**src/rtl/tick_bcd_display.sv**
```systemverilog
// -----------------------------------------------------------------------------
// tick_bcd_display
//
// Consumes the divided square wave from the clock divider (tick_in, already
// synchronous to clk). Its rising edges drive two things:
//   * a prescaled 4-digit BCD up/down counter (one count step every
//     TICKS_PER_COUNT rising edges while run is high);
//   * the scan of a 4-digit multiplexed, active-low seven-segment display
//     (one digit per rising edge, regardless of run or clear).
//
// Parameters:
//   TICKS_PER_COUNT - tick_in rising edges per count step, 1..1023
//   PRE_W           - prescaler width, 2**PRE_W >= TICKS_PER_COUNT
//
// Ports:
//   clk        in   system clock (same clock as the divider)
//   reset      in   synchronous, active-high reset
//   tick_in    in   divided square wave, synchronous to clk
//   run        in   1 = prescaler advances on ticks, 0 = prescaler/count hold
//   clear      in   synchronous clear of count and prescaler
//   up_down    in   1 = count up, 0 = count down
//   count_bcd  out  {thousands, hundreds, tens, ones} BCD digits
//   wrap       out  one-cycle pulse on 9999->0000 (up) or 0000->9999 (down)
//   an         out  digit enables, active-low, an[0] = ones digit
//   seg        out  segments {g,f,e,d,c,b,a}, active-low
// -----------------------------------------------------------------------------
module tick_bcd_display #(
    parameter int unsigned TICKS_PER_COUNT = 1000,
    parameter int unsigned PRE_W           = 10
) (
    input  logic        clk,
    input  logic        reset,
    input  logic        tick_in,
    input  logic        run,
    input  logic        clear,
    input  logic        up_down,
    output logic [15:0] count_bcd,
    output logic        wrap,
    output logic [3:0]  an,
    output logic [6:0]  seg
);

    // Terminal prescaler value; reaching it on a tick produces a count step.
    localparam logic [PRE_W-1:0] PRE_LAST = PRE_W'(TICKS_PER_COUNT - 1);

    // -------------------------------------------------------------------------
    // Helper functions
    // -------------------------------------------------------------------------

    // Decimal increment of four BCD digits. Bit 16 is the carry out of the
    // thousands digit, i.e. the 9999 -> 0000 rollover.
    function automatic logic [16:0] bcd_inc(input logic [15:0] v);
        logic [15:0] r;
        logic        c;
        r = v;
        c = 1'b1;
        for (int i = 0; i < 4; i++) begin
            if (c) begin
                if (v[4*i +: 4] >= 4'd9) begin
                    // 9 rolls to 0 and carries; out-of-range digits are
                    // forced back to 0 as well
                    r[4*i +: 4] = 4'd0;
                    c           = 1'b1;
                end else begin
                    r[4*i +: 4] = v[4*i +: 4] + 4'd1;
                    c           = 1'b0;
                end
            end else begin
                r[4*i +: 4] = v[4*i +: 4];
            end
        end
        return {c, r};
    endfunction

    // Decimal decrement of four BCD digits. Bit 16 is the borrow out of the
    // thousands digit, i.e. the 0000 -> 9999 rollunder.
    function automatic logic [16:0] bcd_dec(input logic [15:0] v);
        logic [15:0] r;
        logic        b;
        r = v;
        b = 1'b1;
        for (int i = 0; i < 4; i++) begin
            if (b) begin
                if (v[4*i +: 4] == 4'd0) begin
                    r[4*i +: 4] = 4'd9;
                    b           = 1'b1;
                end else if (v[4*i +: 4] > 4'd9) begin
                    // out-of-range digit snaps to 9 without borrowing
                    r[4*i +: 4] = 4'd9;
                    b           = 1'b0;
                end else begin
                    r[4*i +: 4] = v[4*i +: 4] - 4'd1;
                    b           = 1'b0;
                end
            end else begin
                r[4*i +: 4] = v[4*i +: 4];
            end
        end
        return {b, r};
    endfunction

    // Active-low seven-segment pattern {g,f,e,d,c,b,a} for one BCD digit.
    function automatic logic [6:0] seg_decode(input logic [3:0] d);
        logic [6:0] s;
        case (d)
            4'd0:    s = 7'b1000000;
            4'd1:    s = 7'b1111001;
            4'd2:    s = 7'b0100100;
            4'd3:    s = 7'b0110000;
            4'd4:    s = 7'b0011001;
            4'd5:    s = 7'b0010010;
            4'd6:    s = 7'b0000010;
            4'd7:    s = 7'b1111000;
            4'd8:    s = 7'b0000000;
            4'd9:    s = 7'b0010000;
            default: s = 7'b1111111;
        endcase
        return s;
    endfunction

    // -------------------------------------------------------------------------
    // State
    // -------------------------------------------------------------------------
    logic             tick_q;
    logic [PRE_W-1:0] pre_q,   pre_d;
    logic             step_q,  step_d;
    logic [15:0]      count_q, count_d;
    logic             wrap_q,  wrap_d;
    logic [1:0]       idx_q,   idx_d;
    logic [3:0]       an_q,    an_d;
    logic [6:0]       seg_q,   seg_d;

    logic             tick_s;
    logic [16:0]      inc_s;
    logic [16:0]      dec_s;
    logic [3:0]       digit_s;

    // Next-state logic for edge detect, prescaler, counter and display scan.
    always_comb begin
        tick_s  = tick_in & ~tick_q;
        inc_s   = bcd_inc(count_q);
        dec_s   = bcd_dec(count_q);

        pre_d   = pre_q;
        step_d  = 1'b0;
        count_d = count_q;
        wrap_d  = 1'b0;
        idx_d   = idx_q;
        an_d    = 4'b1111;
        digit_s = 4'd0;

        if (clear) begin
            // clear wins over an in-flight step; the step is dropped and
            // no wrap is reported
            pre_d   = {PRE_W{1'b0}};
            step_d  = 1'b0;
            count_d = 16'h0000;
            wrap_d  = 1'b0;
        end else begin
            // The step registered on the previous tick lands now; direction
            // is sampled here so up_down changes apply to the next step.
            if (step_q) begin
                if (up_down) begin
                    count_d = inc_s[15:0];
                    wrap_d  = inc_s[16];
                end else begin
                    count_d = dec_s[15:0];
                    wrap_d  = dec_s[16];
                end
            end else begin
                count_d = count_q;
                wrap_d  = 1'b0;
            end

            if (tick_s && run) begin
                if (pre_q == PRE_LAST) begin
                    pre_d  = {PRE_W{1'b0}};
                    step_d = 1'b1;
                end else begin
                    pre_d  = pre_q + PRE_W'(1);
                    step_d = 1'b0;
                end
            end else begin
                pre_d  = pre_q;
                step_d = 1'b0;
            end
        end

        // Scan position follows every tick, independent of run and clear.
        if (tick_s) begin
            idx_d = idx_q + 2'd1;
        end else begin
            idx_d = idx_q;
        end

        // Display is driven from the current index and count; the
        // registered copy lags them by one cycle.
        case (idx_q)
            2'd0:    begin an_d = 4'b1110; digit_s = count_q[3:0];   end
            2'd1:    begin an_d = 4'b1101; digit_s = count_q[7:4];   end
            2'd2:    begin an_d = 4'b1011; digit_s = count_q[11:8];  end
            2'd3:    begin an_d = 4'b0111; digit_s = count_q[15:12]; end
            default: begin an_d = 4'b1110; digit_s = count_q[3:0];   end
        endcase
        seg_d = seg_decode(digit_s);
    end

    // State registers with synchronous reset; the edge register tracks
    // tick_in even in reset so a high tick_in at release is not an edge.
    always_ff @(posedge clk) begin
        if (reset) begin
            tick_q  <= tick_in;
            pre_q   <= {PRE_W{1'b0}};
            step_q  <= 1'b0;
            count_q <= 16'h0000;
            wrap_q  <= 1'b0;
            idx_q   <= 2'd0;
            an_q    <= 4'b1111;
            seg_q   <= 7'b1111111;
        end else begin
            tick_q  <= tick_in;
            pre_q   <= pre_d;
            step_q  <= step_d;
            count_q <= count_d;
            wrap_q  <= wrap_d;
            idx_q   <= idx_d;
            an_q    <= an_d;
            seg_q   <= seg_d;
        end
    end

    assign count_bcd = count_q;
    assign wrap      = wrap_q;
    assign an        = an_q;
    assign seg       = seg_q;

endmodule

```
**config.mk**
```make
export PLATFORM = asap7
export DESIGN_NAME = tick_bcd_display
export DESIGN_NICKNAME = d
export VERILOG_FILES = /design/src/rtl/tick_bcd_display.sv
export SDC_FILE = /design/constraint.sdc
export NUM_CORES = 1
export LEC_CHECK = 0
export BUFFER_PORTS_ARGS = -buffer_cell BUFx2_ASAP7_75t_R
export CAP_MARGIN = 10
export CORE_MARGIN = 1.2
export CORE_UTILIZATION = 45
export CORNER = TC
export CTS_BUF_LIST = BUFx8_ASAP7_75t_R
export DETAILED_ROUTE_END_ITERATION = 16
export GPL_TIMING_DRIVEN = 1
export PLACE_DENSITY_LB_ADDON = 0.08
export SYNTH_ARGS = -nofsm -noshare
export SYNTH_HDL_FRONTEND = slang
export SYNTH_SLANG_ARGS = --single-unit
```
**constraint.sdc**
```tcl
# times in ps, capacitances in fF
create_clock -name clk -period 480 [get_ports clk]
set_clock_uncertainty 10 [all_clocks]
set_input_delay 48 -clock clk [delete_from_list [all_inputs] [get_ports clk]]
set_output_delay 48 -clock clk [all_outputs]
set_load 0.5 [all_outputs]
```
Word level (Yosys, flattened, before mapping)
Memories as Yosys holds them, arrays and structs flattened. A register that Yosys moved wholly into a read port is not among the register bits.
Cells that the tools add are included.
{ "classes": {"shift": 0, "add_sub_neg": 10, "n_mul": 0, "div_mod_pow": 0, "bitwise_logic": 4, "n_reduce_logical": 15, "eq_ne": 7, "magnitude_cmp": 8, "muxes": 38} }
{ "ops": {"columns": ["operator", "n"], "rows": [
  ["4-bit two-way mux", 18],
  ["4-bit case mux with 4 select lines", 2],
  ["4-bit by 1-bit adder with 4-bit output, second input constant", 4],
  ["4-bit >= comparator, second input constant", 4],
  ["4-bit > comparator, second input constant", 4],
  ["4-bit zero test", 4],
  ["1-bit two-way mux", 16],
  ["16-bit two-way mux", 1],
  ["4-bit by 1-bit subtractor with 4-bit output, second input constant", 4],
  ["10-bit by 1-bit adder with 10-bit output, second input constant", 1],
  ["10-bit == test, second input constant", 1],
  ["10-bit two-way mux", 1],
  ["3-bit AND reduction", 3],
  ["2-bit by 1-bit inequality test with 1-bit output, second input constant", 3],
  ["2-bit nonzero test", 3],
  ["3-bit OR reduction", 2],
  ["2-bit == test, second input constant", 2],
  ["1-bit inverter", 3],
  ["2-bit by 1-bit adder with 2-bit output, second input constant", 1],
  ["2-bit by 1-bit == test with 1-bit output, second input constant", 1],
  ["2-bit zero test", 1],
  ["2-bit OR reduction", 1],
  ["1-bit AND", 1],
  ["1-bit logical AND", 1]
]} }
{ "totals": {"regBits": 35, "mem_bits_ro": 112, "mem_count": 1, "latchBits": 0, "word_cells": 93, "inputBits": 6, "out_inout_bits": 28, "mem_bits_rw": 0} }
{ "mem_list": {"columns": ["memory", "words", "width", "read_ports", "rd_clocked_by_memory_dff", "write_ports", "line_no", "text"], "rows": [
  ["(name not given)", 16, 7, 1, 1, 0, "105", "case (d)"]
]} }

Logic depth before layout (Yosys ltp)
Gate-level depths: netlist of run 1.
{ "logic_depth": {"word_depth": 6, "mapped_depth": 7, "depth_no_buf": 5} }

Least setup slack after synthesis of run 1
OpenSTA, ideal clock, no wires.
{ "synth_timing": {"path_kind": "flip-flop to flip-flop", "startpoint": "register pre_q[0]", "endpoint": "register pre_q[7]", "n_path_buf": 1, "setup_slack_ps": 213.1, "setup_time_ps": 16.8, "arrival_time_ps": 240.1, "stages_incl_launch_ff": 7, "synth_period_minus_slack_ps": 266.9, "required_time_ps": 453.2, "cell_sequence": "DFFHQNx1 > OR2x2 > OR5x1 > BUFx2 > OR3x1 > XOR2x2 > AND2x2"} }
{ "synth_via": {"elab_chain_cells": 2, "word_cells_on_any_way": 3, "classes_between": "add/sub: 1; eq/ne: 1; mux: 1"} }
{ "synth_lines": {"columns": ["item", "line_no", "text"], "rows": [
  ["start, declared", "125", "logic [PRE_W-1:0] pre_q, pre_d;"],
  ["start signal, assigned", "213", "pre_q <= {PRE_W{1'b0}};"],
  ["start signal, assigned", "222", "pre_q <= pre_d;"],
  ["10-bit by 1-bit adder with 10-bit output / 10-bit == test (equally long branches)", "180, 176", null],
  ["10-bit two-way mux (*)", "176", "if (pre_q == PRE_LAST) begin"]
]} }
Every way passes the cells marked *; elsewhere a longest branch is shown, timed or not.
A chain may end at the register's enable or synchronous reset.

Worst setup path in the final report of run 1
{ "layout_timing": {"startpoint": "register idx_q[0]", "endpoint": "register seg_q[5], in the netlist seg[5]"} }
{ "layout_via": {"elab_chain_cells": 2, "word_cells_on_any_way": 5, "classes_between": "eq/ne: 3; mux: 1; reduce/logical: 1"} }
{ "layout_lines": {"columns": ["item", "line_no", "text"], "rows": [
  ["start, declared", "129", "logic [1:0] idx_q, idx_d;"],
  ["start signal, assigned", "226", "idx_q <= idx_d;"],
  ["2-bit == test, or another cell as far along", "198", "case (idx_q)"],
  ["4-bit case mux with 4 select lines (*)", "198", null],
  ["end, declared", "131", "logic [6:0] seg_q, seg_d;"]
]} }
Marked as above.

==> impl_metrics.ini, run 1 <==
[route]
vias = 3015
remaining_drc_errors = 0
avgRoutedWirePerCell_um = 1.78
dr.pass1.iters = 4
drt_iter0_drc = 77
wl_um = 759
vias_per_cell = 7.08
drt.antenna.violating_nets = 0

[clock_tree]
cts-buffers-inserted = 5
tritoncts = done
root_buffer = BUFx8
cts_setup_buffers = 0
clk_pin_slew_ps = 18
cts_buffer_depth = 2
clkLatencyLatePin_ps = 49
ctsResizeCount = 0
cts_num_sinks = 42
h-tree-depth = 2

[synth]
ys_ff_latch = 42
synthCells = 343
synthesis.area_um2 = 42.6
synth_nets = 349
synth_cell_types = 35
synth_top_area_share = 0.287
syn_area_per_cell_um2 = 0.124
yosys_warnings = 1
yosys-top-cells-area = DFFHQNx1 29%, AO21x1 4.7%, NAND2x1 4.7%
synth_area_leader_cell = DFFHQNx1
ys_seq_area_frac = 0.287

[floorplanning]
ios = 34
dieArea_um2 = 147
initial_utilization = 0.467
fp.dieW_um = 12.1
core_area_um2 = 91.3
chipHeight_um = 12.1
fp-row-count = 35

[global_route]
grt_pass1_vias = 2761
grtUsageTotal = 0.0624
grt_max_degree = 23
grt_pass1_wl_mm = 1.27
overflow = 0

[pwr]
p_leak_uw = 0.0424
irDropWorstVdd_uv = 2030
p_per_area_nw_per_um2 = 4670

[critical_path]
endpoint_kind = register
critPathRequiredTime_ps = 515
rr_startpoint = idx_q[0]
critPathArrivalTime_ps = 354
crit_type = register to register
worst-path-max-fanout = 16
cp-start-kind = register
cp-startpoint = idx_q[0]

[placed_design]
port_buffers = 33
placed_area_um2 = 44.3
place_congestion = 0.529
place_hpwl_um = 541

[worst_hold_path]
hp-class = input port to register
hp-start = tick_in

[final_layout]
design_area_um2 = 45.5
fillers = 484
multi_input_area_um2 = 26.0
regArea_um2 = 12.2
drive_above_1_share = 0.346
final_util = 0.498
syn_to_final_growth_pct = 6.70
nets = 361
n_antenna_cell = 0

[sta]
slew_violations = 0
period_share = 0.665
worstMarginPinSlew_ps = 149
finalCriticalPeriod_ps = 319
rsz0062_at_grt = false
relSlewSlack = 0.534
setup_viol = 0
totalNegativeSetupSlack_ps = 0
hold-worst-slack_ps = 10.9
hold_violations = 0
fmax_ghz = 3.14

[job]
maxCapViolations = 0

[run_status]
outcome = complete, no violations
[critical path: stages (launching register included)]
cell and delay (ps):
DFFHQNx1 90, INVx2 61, AOI211x1 41, OR4x1 51, AO21x1 28, AO221x1 29
[cell type report]
class	instances	share of cell area
clock buffer	5	0.0192
clock inverter	3	0.00449
inverter	33	0.0333
multi-input combinational	238	0.572
sequential	42	0.269
tap	70	0.0449
timing repair buffer	35	0.0564
[cells in the mapped netlist]
cell	instances
AND2x2	17
NAND2x1	23
XNOR2x2	6
AND4x1	10
XOR2x2	5
AND3x2	5
AO221x1	8
AO31x2	1
INVx2	5
INVx1	28
AOI22x1	3
OA211x2	15
BUFx3	6
AOI211x1	6
AOI21x1	5
AO22x1	1
NAND3x1	4
OR4x1	8
AOI221x1	1
OA21x2	12
AO211x2	7
OR2x2	8
BUFx4f	1
DFFHQNx1	42
AND3x1	21
NOR2x1	12
AND5x1	2
AO32x1	1
BUFx2	16
AO21x1	23
OR5x1	4
OAI21x1	9
OR3x1	20
BUFx6f	7
NOR3x1	1
[logic make-up after synthesis]
| logic type | count (synthesis) | synth area share |
|---|---|---|
| buf+inv | 63 | 0.102 |
| compound gates | 92 | 0.272 |
| simple gates | 135 | 0.298 |
| flops | 42 | 0.287 |
| xor+xnor | 11 | 0.0414 |
[placed cells by master, fill, tap and decap left out, types with 3 or more instances in the layout]
| cell type | instances |
|---|---|
| OAI21x1 | 9 |
| AND4x1 | 10 |
| INVx1 | 29 |
| AOI22x1 | 3 |
| AO21x1 | 23 |
| AOI211x1 | 6 |
| OR4x1 | 8 |
| INVx2 | 5 |
| BUFx8 | 5 |
| AND2x2 | 17 |
| OA211x2 | 15 |
| AND3x1 | 21 |
| AO221x1 | 8 |
| OR5x1 | 4 |
| AND3x2 | 5 |
| BUFx2 | 34 |
| DFFHQNx1 | 42 |
| NAND3x1 | 4 |
| OA21x2 | 12 |
| XOR2x2 | 5 |
| NAND2x1 | 23 |
| OR3x1 | 20 |
| OR2x2 | 8 |
| AOI21x1 | 5 |
| AO211x2 | 7 |
| XNOR2x2 | 6 |
| NOR2x1 | 12 |
[where the power goes]
group          internal, uW  switching [uW]
sequential              108            2.05
combinational          13.4            14.7
clock                  37.8            36.7
[layer usage]
metal / GRT usage / part of all wire / wire length [um]
M7: 0 / 0 / 0
M6: 0 / 0 / 0
M5: 0.0154 / 0.024 / 18
M4: 0.0177 / 0.059 / 45
M3: 0.124 / 0.48 / 366
M2: 0.146 / 0.43 / 328
[state kept, by name, indices dropped and copies added (netlist names)]
signal and flops:
idx_q 2, wrap 1, an 4, step_q 1, count_bcd 16, seg 7, pre_q 10, tick_q 1
[what timing repair did]
action | 4_1_cts | 5_1_grt
endpoints found under the hold margin | 1 | 0
endpoints found under the setup margin | 0 | 0
hold buffers | 1 | 0
[final timing paths]
path,cells after the start,endpoint,slack (ps)
worst max register to register,5,seg[5],161
worst min-delay path,2,tick_q,11
worst max-delay path,5,seg[5],161
worst min register to register,2,pre_q[1],54
[per-stage QoR]
stage | setup slack, ps | instances | power, uW
3_3_place_gp | 160 | 417 | 141
5_1_grt | 149 | 426 | 218
3_5_place_dp | 156 | 417 | 141
2_1_floorplan | 213 | 343 | 136
6_report | 161 | 426 | 212
4_1_cts | 161 | 426 | 214
Note: power is estimated with default switching activity, not from simulation.
==> inputs of run 2 (changes only) <==
clock period = 300 ps   (was 480 ps; I/O delays follow)
==> run 2 against run 1 <==
- via count rose by 3.7%
- hold slack about the same
- global-route usage is 0.34 points higher
- fmax grew 13%
- largest power group unchanged
==> impl_metrics.ini, run 2 (synthesized netlist as in run 1, its figures left out) <==
[run_status]
outcome = complete, no violations

[job]
maxCapViolations = 0

[clock_tree]
clkLatencyLatePin_ps = 50
ctsResizeCount = 0
h-tree-depth = 2
cts_setup_buffers = 0
tritoncts = done
cts_buffer_depth = 2
clk_pin_slew_ps = 17
root_buffer = BUFx8
cts_num_sinks = 42
cts-buffers-inserted = 5

[global_route]
grt_pass1_wl_mm = 1.33
grt_pass1_vias = 2864
grtUsageTotal = 0.0657
grt_max_degree = 17
overflow = 0

[critical_path]
rr_worst_depth = 5
critPathRequiredTime_ps = 335
critPathArrivalTime_ps = 317
crit_type = register to register
endpoint_kind = register
worst-path-max-fanout = 8
cp-start-kind = register

[sta]
totalNegativeSetupSlack_ps = 0
worstMarginPinSlew_ps = 92.0
rsz0062_at_grt = false
fmax_ghz = 3.55
relSlewSlack = 0.713
finalCriticalPeriod_ps = 282
setup_viol = 0
period_share = 0.940
hold_violations = 0
slew_violations = 0

[final_layout]
n_antenna_cell = 0
design_area_um2 = 48.0
syn_to_final_growth_pct = 12.5
final_common_cell = DFFHQNx1
largest_reg_flops = 16
drive_above_1_share = 0.392
nets = 388
final_cell_mix = 42 x DFFHQNx1, 35 x BUFx2, 29 x INVx1, 25 x BUFx3
fillers = 494

[floorplanning]
ios = 34
chipHeight_um = 12.1
dieArea_um2 = 147
fp-row-count = 35
core_area_um2 = 91.3
initial_utilization = 0.467
fp.dieW_um = 12.1

[pwr]
irDropWorstVdd_uv = 2730
p_per_area_nw_per_um2 = 7160
p_leak_uw = 0.0476

[route]
vias_per_cell = 6.91
avgRoutedWirePerCell_um = 1.74
top_layer_used = M5
wl_m2_um = 347
drt.antenna.violating_nets = 0
vias = 3128
drt_iter0_drc = 84
wl_um = 789
route.m3.wl_um = 383
m4_length_um = 40
remaining_drc_errors = 0
dr.pass1.iters = 4

[worst_hold_path]
holdPathStages = 3
hp-class = input port to register

[placed_design]
place_congestion = 0.535
port_buffers = 33
placed_area_um2 = 46.7
place_hpwl_um = 596
-- run 2: cell count changes in the layout (fill, tap and decap cells not counted), sizes merged --
cell	change
BUF	+27
-- run 2: repair_timing --
action,CTS,global route
setup endpoints to repair,0,0
endpoints found under the hold margin,1,0
hold buffers,2,0
-- run 2: area by class of cell --
cell class,instances,area (um2),area share
flip-flops and latches,42,12.2,0.255
repair buffers,62,5.03,0.105
well taps,70,2.04,0.0426
clock buffers,5,0.875,0.0182
inverters,33,1.52,0.0316
multi-input cells,238,26.0,0.543
clock inverters,3,0.204,0.00426
-- run 2: layer usage --
metal	vias up	global-route usage
M3	98	0.130
M2	1718	0.155
M7	-	0
M5	0	0.0160
M4	19	0.0187
M1	1293	-
M6	0	0
-- run 2: power by group --
part	leakage (uW)	internal, uW	switching [uW]
clock	0.00140	60.5	59.8
combinational	0.0370	23.6	25.4
sequential	0.00925	172	1.88
-- run 2: path summary, 6_finish.rpt --
check / from / endpoint / slack (ps)
worst min register to register: pre_q[1] / pre_q[1] / 55
worst min-delay path: tick_in / tick_q / 11
worst max-delay path: count_bcd[5] / count_bcd[11] / 18
worst max register to register: count_bcd[5] / count_bcd[11] / 18
-- run 2: through the flow --
stage	utilization	hold WS (ps)	worst slack (ps)	cells	total power, uW
floorplan	-	9.39	33.1	343	218
global placement	0.512	29.5	23.0	443	229
detailed placement	0.512	29.9	19.5	443	229
CTS	0.525	10.3	20.4	453	345
global route	0.525	9.89	9.84	453	353
finish	0.525	11.0	18.1	453	343
-- run 2: worst max-delay path, cell delays in order, from the launching register on --
cell      delay (ps)
DFFHQNx1          72
AND3x2            38
OR5x1             48
AO21x1            46
OR4x1             44
AND3x2            19
==> inputs of run 3 (changes only) <==
RECOVER_POWER = 25   (was default)
==> run 3 against run 2 <==
- highest routed layer unchanged
- sequential share of layout area about the same
- largest cell class unchanged
- die area unchanged
- critical path type unchanged
- combinational power about the same
- critical endpoint unchanged
==> impl_metrics.ini, run 3 (synthesized netlist as in run 1, its figures left out) <==
[critical_path]
rr_startpoint = count_bcd[5]
cpPeakStageDelay_ps = 72
cp-startpoint = count_bcd[5]
crit_path_end = count_bcd[11]
cpMostUsedCell = AND3x2
crit_family = simple AND/OR/NAND/NOR gates
critPathArrivalTime_ps = 317
critPathRequiredTime_ps = 335
endpoint_kind = register
cp-start-kind = register
r2r_slack_ps = 18
crit_type = register to register
worst-path-max-fanout = 8
r2r-end = count_bcd[11]
cp_cell_sequence = AND3x2 -> OR5x1 -> AO21x1 -> OR4x1 -> AND3x2
cp.depth = 5
slowest_stage = DFFHQNx1
path_buf_inv = 0
rr_worst_depth = 5

[route]
wl_um = 789
drt.antenna.violating_nets = 0
dr.pass1.iters = 4
vias = 3128
avgRoutedWirePerCell_um = 1.74
remaining_drc_errors = 0
vias_per_cell = 6.91
drt_iter0_drc = 84

[sta]
hold-worst-slack_ps = 11.0
period_share = 0.940
finalCriticalPeriod_ps = 282
totalNegativeSetupSlack_ps = 0
hold_violations = 0
rsz0062_at_grt = false
fmax_ghz = 3.55
worstMarginPinSlew_ps = 92.0
slew_violations = 0
setup_viol = 0
relSlewSlack = 0.713

[floorplanning]
fp.dieW_um = 12.1
ios = 34
chipHeight_um = 12.1
fp-row-count = 35
dieArea_um2 = 147
initial_utilization = 0.467
core_area_um2 = 91.3

[placed_design]
placed_area_um2 = 46.7
place_hpwl_um = 596
place_congestion = 0.535
port_buffers = 33

[clock_tree]
clk_pin_slew_ps = 17
cts-buffers-inserted = 5
clkLatencyLatePin_ps = 50
h-tree-depth = 2
ctsResizeCount = 0
tritoncts = done
root_buffer = BUFx8
cts_buffer_depth = 2
cts_num_sinks = 42

[global_route]
overflow = 0
grt_max_degree = 17
grtUsageTotal = 0.0657
grt_pass1_vias = 2864
grt_pass1_wl_mm = 1.33

[worst_hold_path]
hp-class = input port to register
holdPathStages = 3

[final_layout]
nets = 388
syn_to_final_growth_pct = 12.4
n_antenna_cell = 0
final_cell_mix = 42 x DFFHQNx1, 36 x BUFx2, 30 x INVx1, 24 x BUFx3
final_common_cell = DFFHQNx1
design_area_um2 = 47.9
drive_above_1_share = 0.389
largest_reg_flops = 16

[pwr]
p_total_uw = 343
p_per_area_nw_per_um2 = 7160
irDropWorstVdd_uv = 2730
p_leak_uw = 0.0475

[job]
maxCapViolations = 0

[run_status]
outcome = complete, no violations
## run 3: cell types whose count changed in the layout (fill, tap and decap cells not counted)
| cell | delta |
|---|---|
| BUFx2 | +1 |
| BUFx3 | -1 |
| INVx1 | +1 |
| INVx2 | -1 |
## run 3: metal layers
metal	GRT usage	up-vias	wire length, um
M1	-	1293	-
M2	0.155	1718	347
M3	0.130	98	383
M4	0.0187	19	40
M5	0.0160	0	17
M7	0	-	0
M6	0	0	0
## run 3: power breakdown
part,leakage [uW],internal [uW],switching (uW)
registers,0.00925,172,1.84
logic,0.0369,23.5,25.4
clock network,0.00140,60.5,59.8
## run 3: worst reg2reg max path: cells and delay by family, from the launching register on
| kind | cells | stage delay [ps] |
|---|---|---|
| and+or+nand+nor | 4 | 150 |
| AOI/OAI and AO/OA | 1 | 46 |
| DFF | 1 | 72 |
## run 3: timing repair
action,4_1_cts,5_1_grt
setup buffers,0,0
hold endpoints to repair,1,0
endpoints found under the setup margin,0,0
hold buffers,2,0
## run 3: cell type report
class	count	area, um2
repair buffers	62	5.02
multi-input cells	238	26.0
inverters	33	1.50
clock inverters	3	0.204
well taps	70	2.04
fillers	492	43.4
flip-flops and latches	42	12.2
clock buffers	5	0.875
## run 3: worst min path at each step
stage                     startpoint  endpoint  slack [ps]
after global placement       tick_in    tick_q          29
after floorplan              tick_in    tick_q           9
after CTS                    tick_in    tick_q          10
after detailed placement     tick_in    tick_q          30
after global routing         tick_in    tick_q          10
final                        tick_in    tick_q          11
## run 3: through the flow
stage	instances	setup WS, ps	util
floorplan	343	33.1	-
global placement	443	23.0	0.512
detailed placement	443	19.5	0.512
CTS	453	20.4	0.525
global route	453	9.84	0.525
finish	453	18.1	0.525
